$ cat src/rtl/key_search_ctrl.sv
// key_search_ctrl: initiator for the key-increment and decrypt-check handshakes.
// Walks candidate keys from KEY_INIT and stops on the first valid key (found)
// or when the key space runs out (failed).
// Ports: clk, reset (sync, active-high), go;
//   key_start/key_finish/key_exhausted/key_in to the incrementer;
//   key_out to the incrementer and decrypt core;
//   dec_start/dec_finish/dec_valid to the decrypt core;
//   busy/found/failed/timeout/attempts as status.
// Build option: define KEY_SEARCH_TIMEOUT_EN to enable the handshake watchdog.
`timescale 1ns/1ps
module key_search_ctrl #(
    parameter int unsigned      KEY_W          = 24,
    parameter logic [KEY_W-1:0] KEY_INIT       = 24'h000000,
    parameter logic [KEY_W-1:0] KEY_LIMIT      = 24'h400000,
    parameter int unsigned      TIMEOUT_CYCLES = 1024
) (
    input  logic             clk,
    input  logic             reset,
    input  logic             go,
    output logic             key_start,
    input  logic             key_finish,
    input  logic             key_exhausted,
    input  logic [KEY_W-1:0] key_in,
    output logic [KEY_W-1:0] key_out,
    output logic             dec_start,
    input  logic             dec_finish,
    input  logic             dec_valid,
    output logic             busy,
    output logic             found,
    output logic             failed,
    output logic             timeout,
    output logic [KEY_W-1:0] attempts
);

    typedef enum logic [2:0] {
        IDLE,
        DEC_REQ,
        DEC_WAIT,
        KEY_HOLD,
        KEY_REQ,
        KEY_WAIT,
        FOUND,
        FAIL
    } state_e;

    state_e           state_q, state_d;
    logic [KEY_W-1:0] key_q, key_d;
    logic [KEY_W-1:0] att_q, att_d;
    logic             timeout_q, timeout_d;
    logic             kfin_q, dfin_q;
    logic             kfin_rise, dfin_rise;

    assign kfin_rise = key_finish & ~kfin_q;
    assign dfin_rise = dec_finish & ~dfin_q;

`ifdef KEY_SEARCH_TIMEOUT_EN
    localparam int unsigned TW = $clog2(TIMEOUT_CYCLES) + 1;

    logic [TW-1:0] tmo_q, tmo_d;
    logic          tmo_hit;

    // Fires on the TIMEOUT_CYCLES-th cycle spent in a wait state.
    assign tmo_hit = (tmo_q == TW'(TIMEOUT_CYCLES - 1));

    // Any state change clears the counter, so it restarts on every
    // entry into DEC_WAIT or KEY_WAIT.
    always_comb begin
        tmo_d = tmo_q;
        if (state_d != state_q) begin
            tmo_d = '0;
        end else if (state_q == DEC_WAIT || state_q == KEY_WAIT) begin
            tmo_d = tmo_q + TW'(1);
        end
    end

    always_ff @(posedge clk) begin
        if (reset) begin
            tmo_q <= '0;
        end else begin
            tmo_q <= tmo_d;
        end
    end
`endif

    always_comb begin
        state_d   = state_q;
        key_d     = key_q;
        att_d     = att_q;
        timeout_d = timeout_q;
        unique case (state_q)
            IDLE, FOUND, FAIL: begin
                if (go) begin
                    state_d   = DEC_REQ;
                    key_d     = KEY_INIT;
                    att_d     = '0;
                    timeout_d = 1'b0;
                end
            end
            DEC_REQ: state_d = DEC_WAIT;
            DEC_WAIT: begin
                if (dfin_rise) begin
                    if (dec_valid) begin
                        state_d = FOUND;
                    end else begin
                        if (att_q != '1) begin
                            att_d = att_q + KEY_W'(1);
                        end
                        // Skip KEY_HOLD when the incrementer is already idle.
                        if (key_q == KEY_LIMIT) begin
                            state_d = FAIL;
                        end else if (key_finish) begin
                            state_d = KEY_HOLD;
                        end else begin
                            state_d = KEY_REQ;
                        end
                    end
                end
`ifdef KEY_SEARCH_TIMEOUT_EN
                else if (tmo_hit) begin
                    state_d   = FAIL;
                    timeout_d = 1'b1;
                end
`endif
            end
            KEY_HOLD: begin
                if (!key_finish) begin
                    state_d = KEY_REQ;
                end
            end
            KEY_REQ: state_d = KEY_WAIT;
            KEY_WAIT: begin
                if (key_exhausted) begin
                    state_d = FAIL;
                end else if (kfin_rise) begin
                    key_d   = key_in;
                    state_d = DEC_REQ;
                end
`ifdef KEY_SEARCH_TIMEOUT_EN
                else if (tmo_hit) begin
                    state_d   = FAIL;
                    timeout_d = 1'b1;
                end
`endif
            end
            default: state_d = IDLE;
        endcase
    end

    always_ff @(posedge clk) begin
        if (reset) begin
            state_q   <= IDLE;
            key_q     <= '0;
            att_q     <= '0;
            timeout_q <= 1'b0;
            kfin_q    <= 1'b0;
            dfin_q    <= 1'b0;
        end else begin
            state_q   <= state_d;
            key_q     <= key_d;
            att_q     <= att_d;
            timeout_q <= timeout_d;
            kfin_q    <= key_finish;
            dfin_q    <= dec_finish;
        end
    end

    assign key_start = (state_q == KEY_REQ);
    assign dec_start = (state_q == DEC_REQ);
    assign found     = (state_q == FOUND);
    assign failed    = (state_q == FAIL);
    assign busy      = !(state_q == IDLE || state_q == FOUND || state_q == FAIL);
    assign timeout   = timeout_q;
    assign key_out   = key_q;
    assign attempts  = att_q;

endmodule

$ cat config.mk
export PLATFORM = ihp-sg13g2
export DESIGN_NAME = key_search_ctrl
export DESIGN_NICKNAME = d
export VERILOG_FILES = /design/src/rtl/key_search_ctrl.sv
export SDC_FILE = /design/constraint.sdc
export NUM_CORES = 1
export LEC_CHECK = 0
export BUFFER_PORTS_ARGS = -buffer_cell sg13g2_buf_2
export CAP_MARGIN = 20
export CORE_MARGIN = 25
export CORE_UTILIZATION = 50
export CTS_BUF_LIST = sg13g2_buf_2
export DETAILED_ROUTE_END_ITERATION = 10
export PLACE_DENSITY = 0.79
export SETUP_SLACK_MARGIN = 0.1
export SYNTH_ARGS = -nofsm -noshare
export SYNTH_HDL_FRONTEND = slang
export SYNTH_SLANG_ARGS = --single-unit
$ cat constraint.sdc
create_clock -name clk -period 1.51 [get_ports clk]
set_clock_uncertainty 0.15 [all_clocks]
set_input_delay 0.2265 -clock clk [delete_from_list [all_inputs] [get_ports clk]]
set_output_delay 0.2265 -clock clk [all_outputs]
set_load 0.05 [all_outputs]
==> metrics, run 1 <==
status completed; relative max-transition margin a little over 90%; DRC 0; crit path DAT 1.50 ns; GRT Resource Usage Total 8.23%; RSZ-0062 raised after global routing true; top_reg_cell synth dfrbpq_1; Setup crit end kind flop; CP peak stage delay 0.21 ns; filler cell count 478; WS Path Type reg2reg; first-pass GRT wire length 23100 um; R2R Path Start attempts[9]$_SDFFE_PP0P_; Die ar. around 0.025 mm2; final hold vios 0; internal power about 3.3 mW; CTS tree built; height of the die between 150 and 200 um; TAP cells 0; Max Cap Viol 0; fmax 664 MHz; DP Wirelength around 11000 um; Setup Viol. Count Final 0; CP dominant cell by count buf_2; share of layout cells above drive strength 1 27.9%; cell chain of the critical path nand4_1 -> buf_2 -> nor4_2 -> buf_2 -> nand4_1 -> buf_2 -> nand3_1 -> a221oi_1; post-synthesis cell type count 32; Startpoint Class flop; synthesis-to-finish area growth 43.6%; worst min path class in2reg; Starting DRT DRC Count approximately 360; clock power share approximately a tenth; final net count ~660; Die W between 150 and 200 um; max-fanout violation count 0; core area between 0.01 and 0.015 mm2; Crit. Startpoint attempts[9]$_SDFFE_PP0P_; setup TNS 0 ns; initial antenna violation count 0; worst-margin pin slew between 0.2 and 0.25 ns; total grt overflow 0; Cells after Synth between 300 and 400; Hold Slack between 0.05 and 0.06 ns; crit path max-delay cell type dfrbpq_2; most frequent cells in the layout 118 x buf_2, 66 x buf_1, 53 x tiehi; RR Endpoint attempts[4]$_SDFFE_PP0P_; GP Congestion between 0.5 and 0.6; drt first pass iters 5; post-route clock period utilization between 90% and 100%; sequential element share of the synthesized area a little under half; largest net degree at the start of global routing 9; syn_area_per_cell between 15 and 20 um2; Ant. Diodes 0; max-slew violations 0; PwrDens 566 mW/mm2; P_sw roughly 1.4 mW; PortBufs 83; synthesized area approximately 0.0057 mm2; min Tclk post-route approximately 1.5 ns; CTS Sinks 53; CP endpoint attempts[4]$_SDFFE_PP0P_; Vias between 3000 and 4000; clock root cell buf_2; Clk Latency, worst-skew pair ~0.26 ns; Syn. warnings 1; R2R cell count 8; io pins 85; Lkg Pwr between 200 and 250 nW; final WL 15500 um; clock buffer count from CTS 9; initial core utilization between 50% and 60%; CP Data Required Time 1.50 ns; sequential power share 43.6%; Wirelength per Cell 24.6 um; number of routed nets with antenna violations 0; Max clock buf depth 2; total power 4.67 mW; clk slew on worst S/H paths approximately 0.09 ns; Peak VDD IR 13400 uV; vias per inst between 5 and 6; most common cell after layout, fill and taps aside buf_2; combinational group share of total power 45.9%; Net Sw Frac 29.4%; FP Rows 27; H-Tree Depth 3; Yosys reg bits 53; number of global-route vias before repair around 3600; Max Fanout on Critical Path 6; flop-to-flop setup slack approximately 0.0031 ns
==> synth_stat cells (2+ instances only) <==
cell,instances,area (um2)
a21oi_1,45,408
nand2b_1,33,299
inv_1,28,152
nor4_1,7,76.2
nor3_1,16,145
o21ai_1,21,191
nand2_1,16,116
nor2_2,2,21.8
and4_2,2,32.7
buf_8,5,118
buf_1,15,109
and4_1,2,29.0
dfrbpq_1,53,2600
mux2_1,3,54.4
nor2b_1,5,45.4
nor2_1,24,174
nand3_1,38,345
and2_1,5,45.4
nor4_2,2,43.5
and3_1,3,38.1
buf_4,4,58.1
buf_2,5,45.4
a221oi_1,18,261
nand4_1,18,196
or2_1,2,18.1
or3_1,5,63.5
==> power by group through the flow <==
| stage | clock network, mW | logic, mW | registers (mW) |
|---|---|---|---|
| floorplan | 0 | 1.12 | 2.08 |
| global placement | 0 | 1.64 | 2.06 |
| detailed placement | 0 | 1.67 | 2.07 |
| CTS | 0.505 | 1.72 | 2.03 |
| global route | 0.562 | 2.30 | 2.04 |
| finish | 0.493 | 2.14 | 2.03 |
==> metal layers <==
layer,wire length (um),GRT usage [%]
Metal4,1030,0.299
Metal3,6280,11.9
Metal5,12,0
Metal2,8200,21.8
==> cell type report <==
cell class                 count  area, um2  area share [%]
multi-input combinational    270       2780            33.6
timing repair buffer         210       2170            26.3
clock inverter                 3       16.3           0.198
sequential                    53       2620            31.8
inverter                      28        154            1.87
clock buffer                  13        118            1.43
tie                           54        392            4.75
==> per-stage QoR <==
stage | utilization (%) | instances | instance area, um2 | worst slack, ns
after detailed placement | 66.3 | 563 | 7210 | 0.000727
after global placement | 66.3 | 563 | 7210 | 0.0460
after global routing | 75.9 | 631 | 8260 | -0.0708
after CTS | 72.1 | 613 | 7840 | 0.0928
after floorplan | - | 435 | 6160 | -0.0504
final | 75.9 | 631 | 8260 | 0.00313
==> state kept, by name (all words and copies together) (netlist names) <==
register / flops
attempts: 24
dfin_q: 1
key_out: 24
kfin_q: 1
state_q: 3
==> kinds of logic after synthesis <==
group,Yosys count,synth area share (%)
other cells,2,0.253
mux,3,0.947
buf+inv,58,8.65
simple gates,181,29.6
compound gates,86,15.4
flops,53,45.2
==> worst min-delay path by stage <==
stage	start	to	slack, ns	depth (start not counted)
after floorplan	dec_finish	dfin_q$_SDFF_PP0_	0.17	1
after global placement	key_out[8]$_SDFFE_PP0P_	key_out[8]$_SDFFE_PP0P_	0.15	2
after detailed placement	key_out[16]$_SDFFE_PP0P_	key_out[16]$_SDFFE_PP0P_	0.16	2
after CTS	key_in[11]	key_out[11]$_SDFFE_PP0P_	0.003	3
after global routing	key_in[0]	key_out[0]$_SDFFE_PP0P_	0.01	4
final	key_in[0]	key_out[0]$_SDFFE_PP0P_	0.05	4
==> what timing repair did <==
item                                    4_1_cts  5_1_grt
pin swaps                                    11       39
gates resized for setup                      11       47
hold buffers                                 23        2
endpoints found under the setup margin       47       51
hold endpoints to repair                     23        2
setup buffers                                11       16
==> critical path, delay by kind of cell (launching register included) <==
| kind | cells | cell delay [ns] |
|---|---|---|
| AOI/OAI and AO/OA | 1 | 0.10 |
| buffers and inverters | 3 | 0.41 |
| DFF | 1 | 0.21 |
| and+or+nand+nor | 4 | 0.51 |
Note: power is estimated with default switching activity, not from simulation.
==> inputs of run 2 (changes only) <==
==> config.mk (replaced) <==
export PLATFORM = ihp-sg13g2
export DESIGN_NAME = key_search_ctrl
export DESIGN_NICKNAME = d
export VERILOG_FILES = /design/src/rtl/key_search_ctrl.sv
export SDC_FILE = /design/constraint.sdc
export NUM_CORES = 1
export LEC_CHECK = 0
export CAP_MARGIN = 20
export CORE_MARGIN = 25
export CORE_UTILIZATION = 50
export CTS_BUF_LIST = sg13g2_buf_8
export DETAILED_ROUTE_END_ITERATION = 10
export DONT_BUFFER_PORTS = 1
export PLACE_DENSITY = 0.7
export SYNTH_ARGS = -nofsm -noshare
export SYNTH_HDL_FRONTEND = slang
export SYNTH_SLANG_ARGS = --single-unit
==> run 2 against run 1 <==
Critical path depth down 1. First-iteration DRC count down 13%. Die area unchanged. Core utilization down 10 points. Largest power group is now sequential cells. Highest routed layer is now Metal4.
==> metrics, run 2 (synthesis gave the netlist of run 1 again) <==
relative max-transition margin 87.0% (-4.4 points); share of layout cells above drive strength 1 9.89% (-18 points); PwrDens 615 mW/mm2 (+8.7%); worst-margin pin slew 0.327 ns (+0.109 ns); Max Fanout on Critical Path 6 (unchanged); Setup crit end kind flop; hold wc startpoint key_in[4]; Metal3 Wirelength 6340 um (+0.96%); Metal4 routed WL 617 um (-40%); PortBufs 0 (-100%); Startpoint Class flop; flop-to-flop setup slack 0.03 ns (+0.02 ns); GP Congestion 0.563 (+3.6%); clk slew on worst S/H paths 0.03 ns (-0.06 ns); io pins 85 (unchanged); final net count 572 (-13%); Setup Viol. Count Final 0 (unchanged); post-route clock period utilization 98.3% (-1.5 points); dpl cells 504 (-10%); Starting DRT DRC Count 310 (-13%); R2R cell count 7 (-1); DRC 0 (unchanged); vias per inst 6.04 (+1.9%); hold endpoint key_out[4]$_SDFFE_PP0P_; most common cell after layout, fill and taps aside buf_1; CP Data Required Time 1.40 ns (-0.10 ns); delay-heaviest family, CP simple AND/OR/NAND/NOR gates; Die W 157 um (unchanged); first-pass GRT wire length 21200 um (-8.3%); Wirelength per Cell 26.3 um (+6.8%); RSZ-0062 raised after global routing true; CTS tree built; max-fanout violation count 0 (unchanged); Max Cap Viol 0 (unchanged); CTS Sinks 53 (unchanged); height of the die 157 um (unchanged); clock buffer count from CTS 9 (unchanged); H-Tree Depth 3 (unchanged); most frequent cells in the layout 98 x buf_1, 53 x tiehi, 45 x a21oi_1; Metal2 Routed Length 7390 um (-9.9%); Lkg Pwr 256 nW (+17%); fmax 674 MHz (+1.6%); core area 0.0109 mm2 (unchanged); max-slew violations 0 (unchanged); CP peak stage delay 0.19 ns (-0.02 ns); clock root cell buf_8; Clk Latency, worst-skew pair 0.17 ns (-0.09 ns); TAP cells 0 (unchanged); CP bufs+invs 2 (-1); synthesis-to-finish area growth 24.7%; DP Wirelength 10600 um (-6.9%); largest net degree at the start of global routing 39 (+30); crit path max-delay cell type or3_1; initial core utilization 52.9% (unchanged); final WL 14300 um (-7.6%); CP dominant cell by count nand4_1; cell chain of the critical path nand4_1 -> buf_4 -> nor4_2 -> buf_2 -> nand4_1 -> or3_1 -> a221oi_1; total power 4.41 mW (-5.6%); drt first pass iters 4 (-1); final core utilization 65.9% (-10 points); number of routed nets with antenna violations 0 (unchanged); initial antenna violation count 0 (unchanged); Die ar. 0.0247 mm2 (unchanged); RR Endpoint attempts[15]$_SDFFE_PP0P_; final hold vios 0 (unchanged); worst min path class in2reg; hold depth 2 (-2); GRT Resource Usage Total 7.69% (-0.54 points); min Tclk post-route 1.48 ns (-0.0232 ns); R2R Path Start attempts[2]$_SDFFE_PP0P_; number of global-route vias before repair 3167 (-11%); non-filler cells, final 546 (-13%); total grt overflow 0 (unchanged); FP Rows 27 (unchanged); Max clock buf depth 2 (unchanged); Vias 3298 (-12%); status completed; Peak VDD IR 8560 uV (-36%); WS Path Type reg2reg; Ant. Diodes 0 (unchanged); crit path DAT 1.37 ns (-0.13 ns); setup TNS 0 ns (unchanged)
==> run 2: changes by cell type in the layout (fill, tap and decap cells not counted), moves of 4 or more <==
cell,delta
a21oi_1,+6
a21oi_2,-6
buf_1,+32
buf_2,-105
dlygate4sd3_1,-19
inv_1,+5
nor3_1,+4
nor3_2,-4
==> run 2: area by class of cell <==
type	count	area (um2)
fill	591	3710
multi-input combinational	270	2680
sequential	53	2620
timing repair buffer	125	1080
tie	54	392
clock buffer	9	212
inverter	28	152
clock inverter	7	38.1
==> run 2: power breakdown <==
group / switching (mW) / internal (mW)
clock network: 0.352 / 0.453
registers: 0.0500 / 2.00
logic: 0.853 / 0.702
==> run 2: layer usage <==
layer,share of wire [%],vias to the layer above,track usage (%)
Metal5,0,-,0
Metal3,44,123,12.2
Metal1,-,1676,-
Metal4,4.3,0,0.0749
Metal2,52,1499,19.3
==> run 2: how the worst max path moves through the flow <==
stage / cells after the start / end / startpoint
6_report: 7 / attempts[15]$_SDFFE_PP0P_ / attempts[2]$_SDFFE_PP0P_
5_1_grt: 7 / attempts[15]$_SDFFE_PP0P_ / attempts[2]$_SDFFE_PP0P_
4_1_cts: 8 / key_out[18]$_SDFFE_PP0P_ / state_q[2]$_SDFFE_PP0P_
3_5_place_dp: 7 / key_out[5]$_SDFFE_PP0P_ / state_q[2]$_SDFFE_PP0P_
3_3_place_gp: 7 / attempts[19]$_SDFFE_PP0P_ / attempts[3]$_SDFFE_PP0P_
2_1_floorplan: 6 / attempts[17]$_SDFFE_PP0P_ / attempts[9]$_SDFFE_PP0P_
==> run 2: through the flow <==
step                      area, um2  worst slack (ns)  hold slack (ns)
after global routing           7170           -0.0813          0.00135
after detailed placement       6600           -0.0917            0.169
final                          7170            0.0263           0.0165
after floorplan                6150           -0.0504            0.167
after global placement         6590           0.00540            0.167
after CTS                      6970           0.00239          0.00357
==> run 2: what timing repair did <==
action                                  in CTS  in global routing
setup buffers                                2                 14
endpoints found under the setup margin      15                 43
resized for setup                            3                 14
hold endpoints to repair                    39                  1
pin swaps                                    2                 16
cloned                                       0                  0
hold buffers                                 5                  1
==> run 2: worst register-to-register path, stage by stage (launching register included) <==
cell,delay (ns)
dfrbpq_2,0.18
nand4_1,0.14
buf_4,0.12
nor4_2,0.12
buf_2,0.15
nand4_1,0.16
or3_1,0.19
a221oi_1,0.12
==> inputs of run 3 (changes only) <==
--- a/config.mk
+++ b/config.mk
@@ -11,7 +11,7 @@
 export CTS_BUF_LIST = sg13g2_buf_8
 export DETAILED_ROUTE_END_ITERATION = 10
 export DONT_BUFFER_PORTS = 1
-export PLACE_DENSITY = 0.7
+export PLACE_DENSITY = 0.8
 export SYNTH_ARGS = -nofsm -noshare
 export SYNTH_HDL_FRONTEND = slang
 export SYNTH_SLANG_ARGS = --single-unit
==> run 3 against run 2 <==
The run now ends with negative hold slack, max-fanout violations unresolved. Sequential share of layout area is 0.41 points higher. Via count is 2.1% lower. Sequential power hardly changed. Cell count stayed put. Routed wire length is 4.1% lower. First-iteration DRC count is 4.5% higher. Largest cell class unchanged. Highest routed layer unchanged.
==> metrics, run 3 (synthesis gave the netlist of run 1 again) <==
RSZ-0062 raised after global routing true; io pins 85 (unchanged); Metal3 usage 11.6% (-0.58 points); status finished, violations left; most frequent cells in the layout 101 x buf_1, 53 x tiehi, 45 x a21oi_1; Setup Viol. Count Final 0 (unchanged); number of global-route vias before repair 3103 (-2.0%); height of the die 157 um (unchanged); largest net degree at the start of global routing 58 (+49%); clock buffer count from CTS 9 (unchanged); worst-margin pin slew 0.330 ns (+0.00318 ns); Ant. Diodes 0 (unchanged); GRT Resource Usage Total 7.37% (-0.32 points); core area 0.0109 mm2 (unchanged); GP Congestion 0.578 (+2.6%); final hold vios 21 (+21); H-Tree Depth 3 (unchanged); Die W 157 um (unchanged); DRC 0 (unchanged); worst slack at placement 0.00768 ns (+0.0994 ns); Max Fanout on Critical Path 5 (-1); GR peak layer Metal2; non-filler cells, final 546 (unchanged); CTS Sinks 53 (unchanged); crit path DAT 1.39 ns (+0.02 ns); post-route clock period utilization 99.7% (+1.5 points); total power 4.43 mW (+0.47%); violated checks negative hold slack, max-fanout violations; clk slew on worst S/H paths 0.03 ns (about the same); Lkg Pwr 261 nW (+1.9%); total grt overflow 0 (unchanged); Max clock buf depth 2 (unchanged); Die ar. 0.0247 mm2 (unchanged); Metal4 Resource Use GR 0% (-0.075 points); DP Wirelength 10400 um (-1.7%); Clk Latency, worst-skew pair 0.18 ns (about the same); most common cell after layout, fill and taps aside buf_1; Starting DRT DRC Count 324 (+4.5%); Setup crit end kind flop; flop-to-flop setup slack 0.004 ns (-0.02 ns); FP Rows 27 (unchanged); Crit. Startpoint attempts[7]$_SDFFE_PP0P_; Wirelength per Cell 25.2 um (-4.1%); min Tclk post-route 1.51 ns (+0.0223 ns); first-pass GRT wire length 20300 um (-4.1%); PortBufs 0 (unchanged); vias per inst 5.92 (-2.1%); max-slew violations 0 (unchanged); WS Path Type reg2reg; Max Cap Viol 0 (unchanged); initial core utilization 52.9% (unchanged); synthesis-to-finish area growth 23.5%; initial antenna violation count 0 (unchanged); dpl cells 508 (+0.79%); share of layout cells above drive strength 1 9.52% (-0.37 points); clock root cell buf_8; final net count 572 (unchanged); final WL 13800 um (-4.1%); Hold Slack -0.0396 ns (-0.0561 ns); worst min path class in2reg; TAP cells 0 (unchanged); filler cell count 592 (+0.17%); max-fanout violation count 2 (+2); R2R Path Start attempts[7]$_SDFFE_PP0P_; Startpoint Class flop; fmax 664 MHz (-1.5%); RR Endpoint attempts[17]$_SDFFE_PP0P_; CP Data Required Time 1.39 ns (about the same); R2R cell count 7 (unchanged); number of routed nets with antenna violations 0 (unchanged); CTS tree built; Setup WS post-layout 0.00407 ns (-0.0223 ns); Vias 3230 (-2.1%); Metal2 usage 18.6% (-0.64 points); PwrDens 624 mW/mm2 (+1.4%); hold depth 1 (-1); CP endpoint attempts[17]$_SDFFE_PP0P_; Peak VDD IR 6260 uV (-27%); relative max-transition margin 86.8% (-0.13 points); drt first pass iters 4 (unchanged)
[run 3: cell types whose count changed in the layout (fill, tap and decap cells not counted), sizes merged]
cell	previous run	this run
buf	128	129
dlygate4sd3	6	5
[run 3: power breakdown]
group          internal [mW]  switching (mW)
logic                  0.710           0.869
registers               2.00          0.0454
clock network          0.453           0.347
total                   3.17            1.26
[run 3: routing by layer]
metal   share of wire, %  up-vias  wire length, um
Metal1                 -     1673                -
Metal2                52     1462             7110
Metal3                45       95             6140
Metal4               3.7        0              514
Metal5                 0        -                0
[run 3: how the worst min path moves through the flow]
stage / startpoint / end / slack [ns]
floorplan: dec_finish / dfin_q$_SDFF_PP0_ / 0.17
global placement: reset / attempts[10]$_SDFFE_PP0P_ / 0.16
detailed placement: reset / attempts[7]$_SDFFE_PP0P_ / 0.16
CTS: reset / attempts[7]$_SDFFE_PP0P_ / -0.03
global route: reset / key_out[6]$_SDFFE_PP0P_ / -0.03
finish: reset / key_out[13]$_SDFFE_PP0P_ / -0.04
[run 3: per-stage QoR]
| stage | utilization (%) | area (um2) | setup TNS (ns) |
|---|---|---|---|
| 2_1_floorplan | - | 6150 | -0.143 |
| 3_3_place_gp | 60.7 | 6600 | 0 |
| 3_5_place_dp | 60.7 | 6600 | 0 |
| 4_1_cts | 63.2 | 6870 | 0 |
| 5_1_grt | 65.3 | 7100 | -0.152 |
| 6_report | 65.3 | 7100 | 0 |
[run 3: cell type report]
| cell class | count | area, um2 | share of cell area (%) |
|---|---|---|---|
| Clock buffer | 9 | 212 | 2.99 |
| Clock inverter | 7 | 38.1 | 0.537 |
| Inverter | 28 | 152 | 2.15 |
| Multi-Input combinational cell | 270 | 2670 | 37.5 |
| Sequential cell | 53 | 2620 | 36.9 |
| Tie cell | 54 | 392 | 5.52 |
| Timing Repair Buffer | 125 | 1020 | 14.3 |
[run 3: critical path: stages, from the launching register on]
cell	delay, ns
dfrbpq_2	0.18
nand4_1	0.11
buf_4	0.11
nor4_2	0.22
buf_2	0.15
nand3_1	0.12
or3_1	0.18
a221oi_1	0.13
[run 3: repair_timing]
action                                  CTS  global route
setup buffers                             0            19
pin swaps                                 0            16
hold endpoints to repair                 36            17
endpoints found under the setup margin    1            42
hold buffers                              1             4
gates resized for setup                   1            11
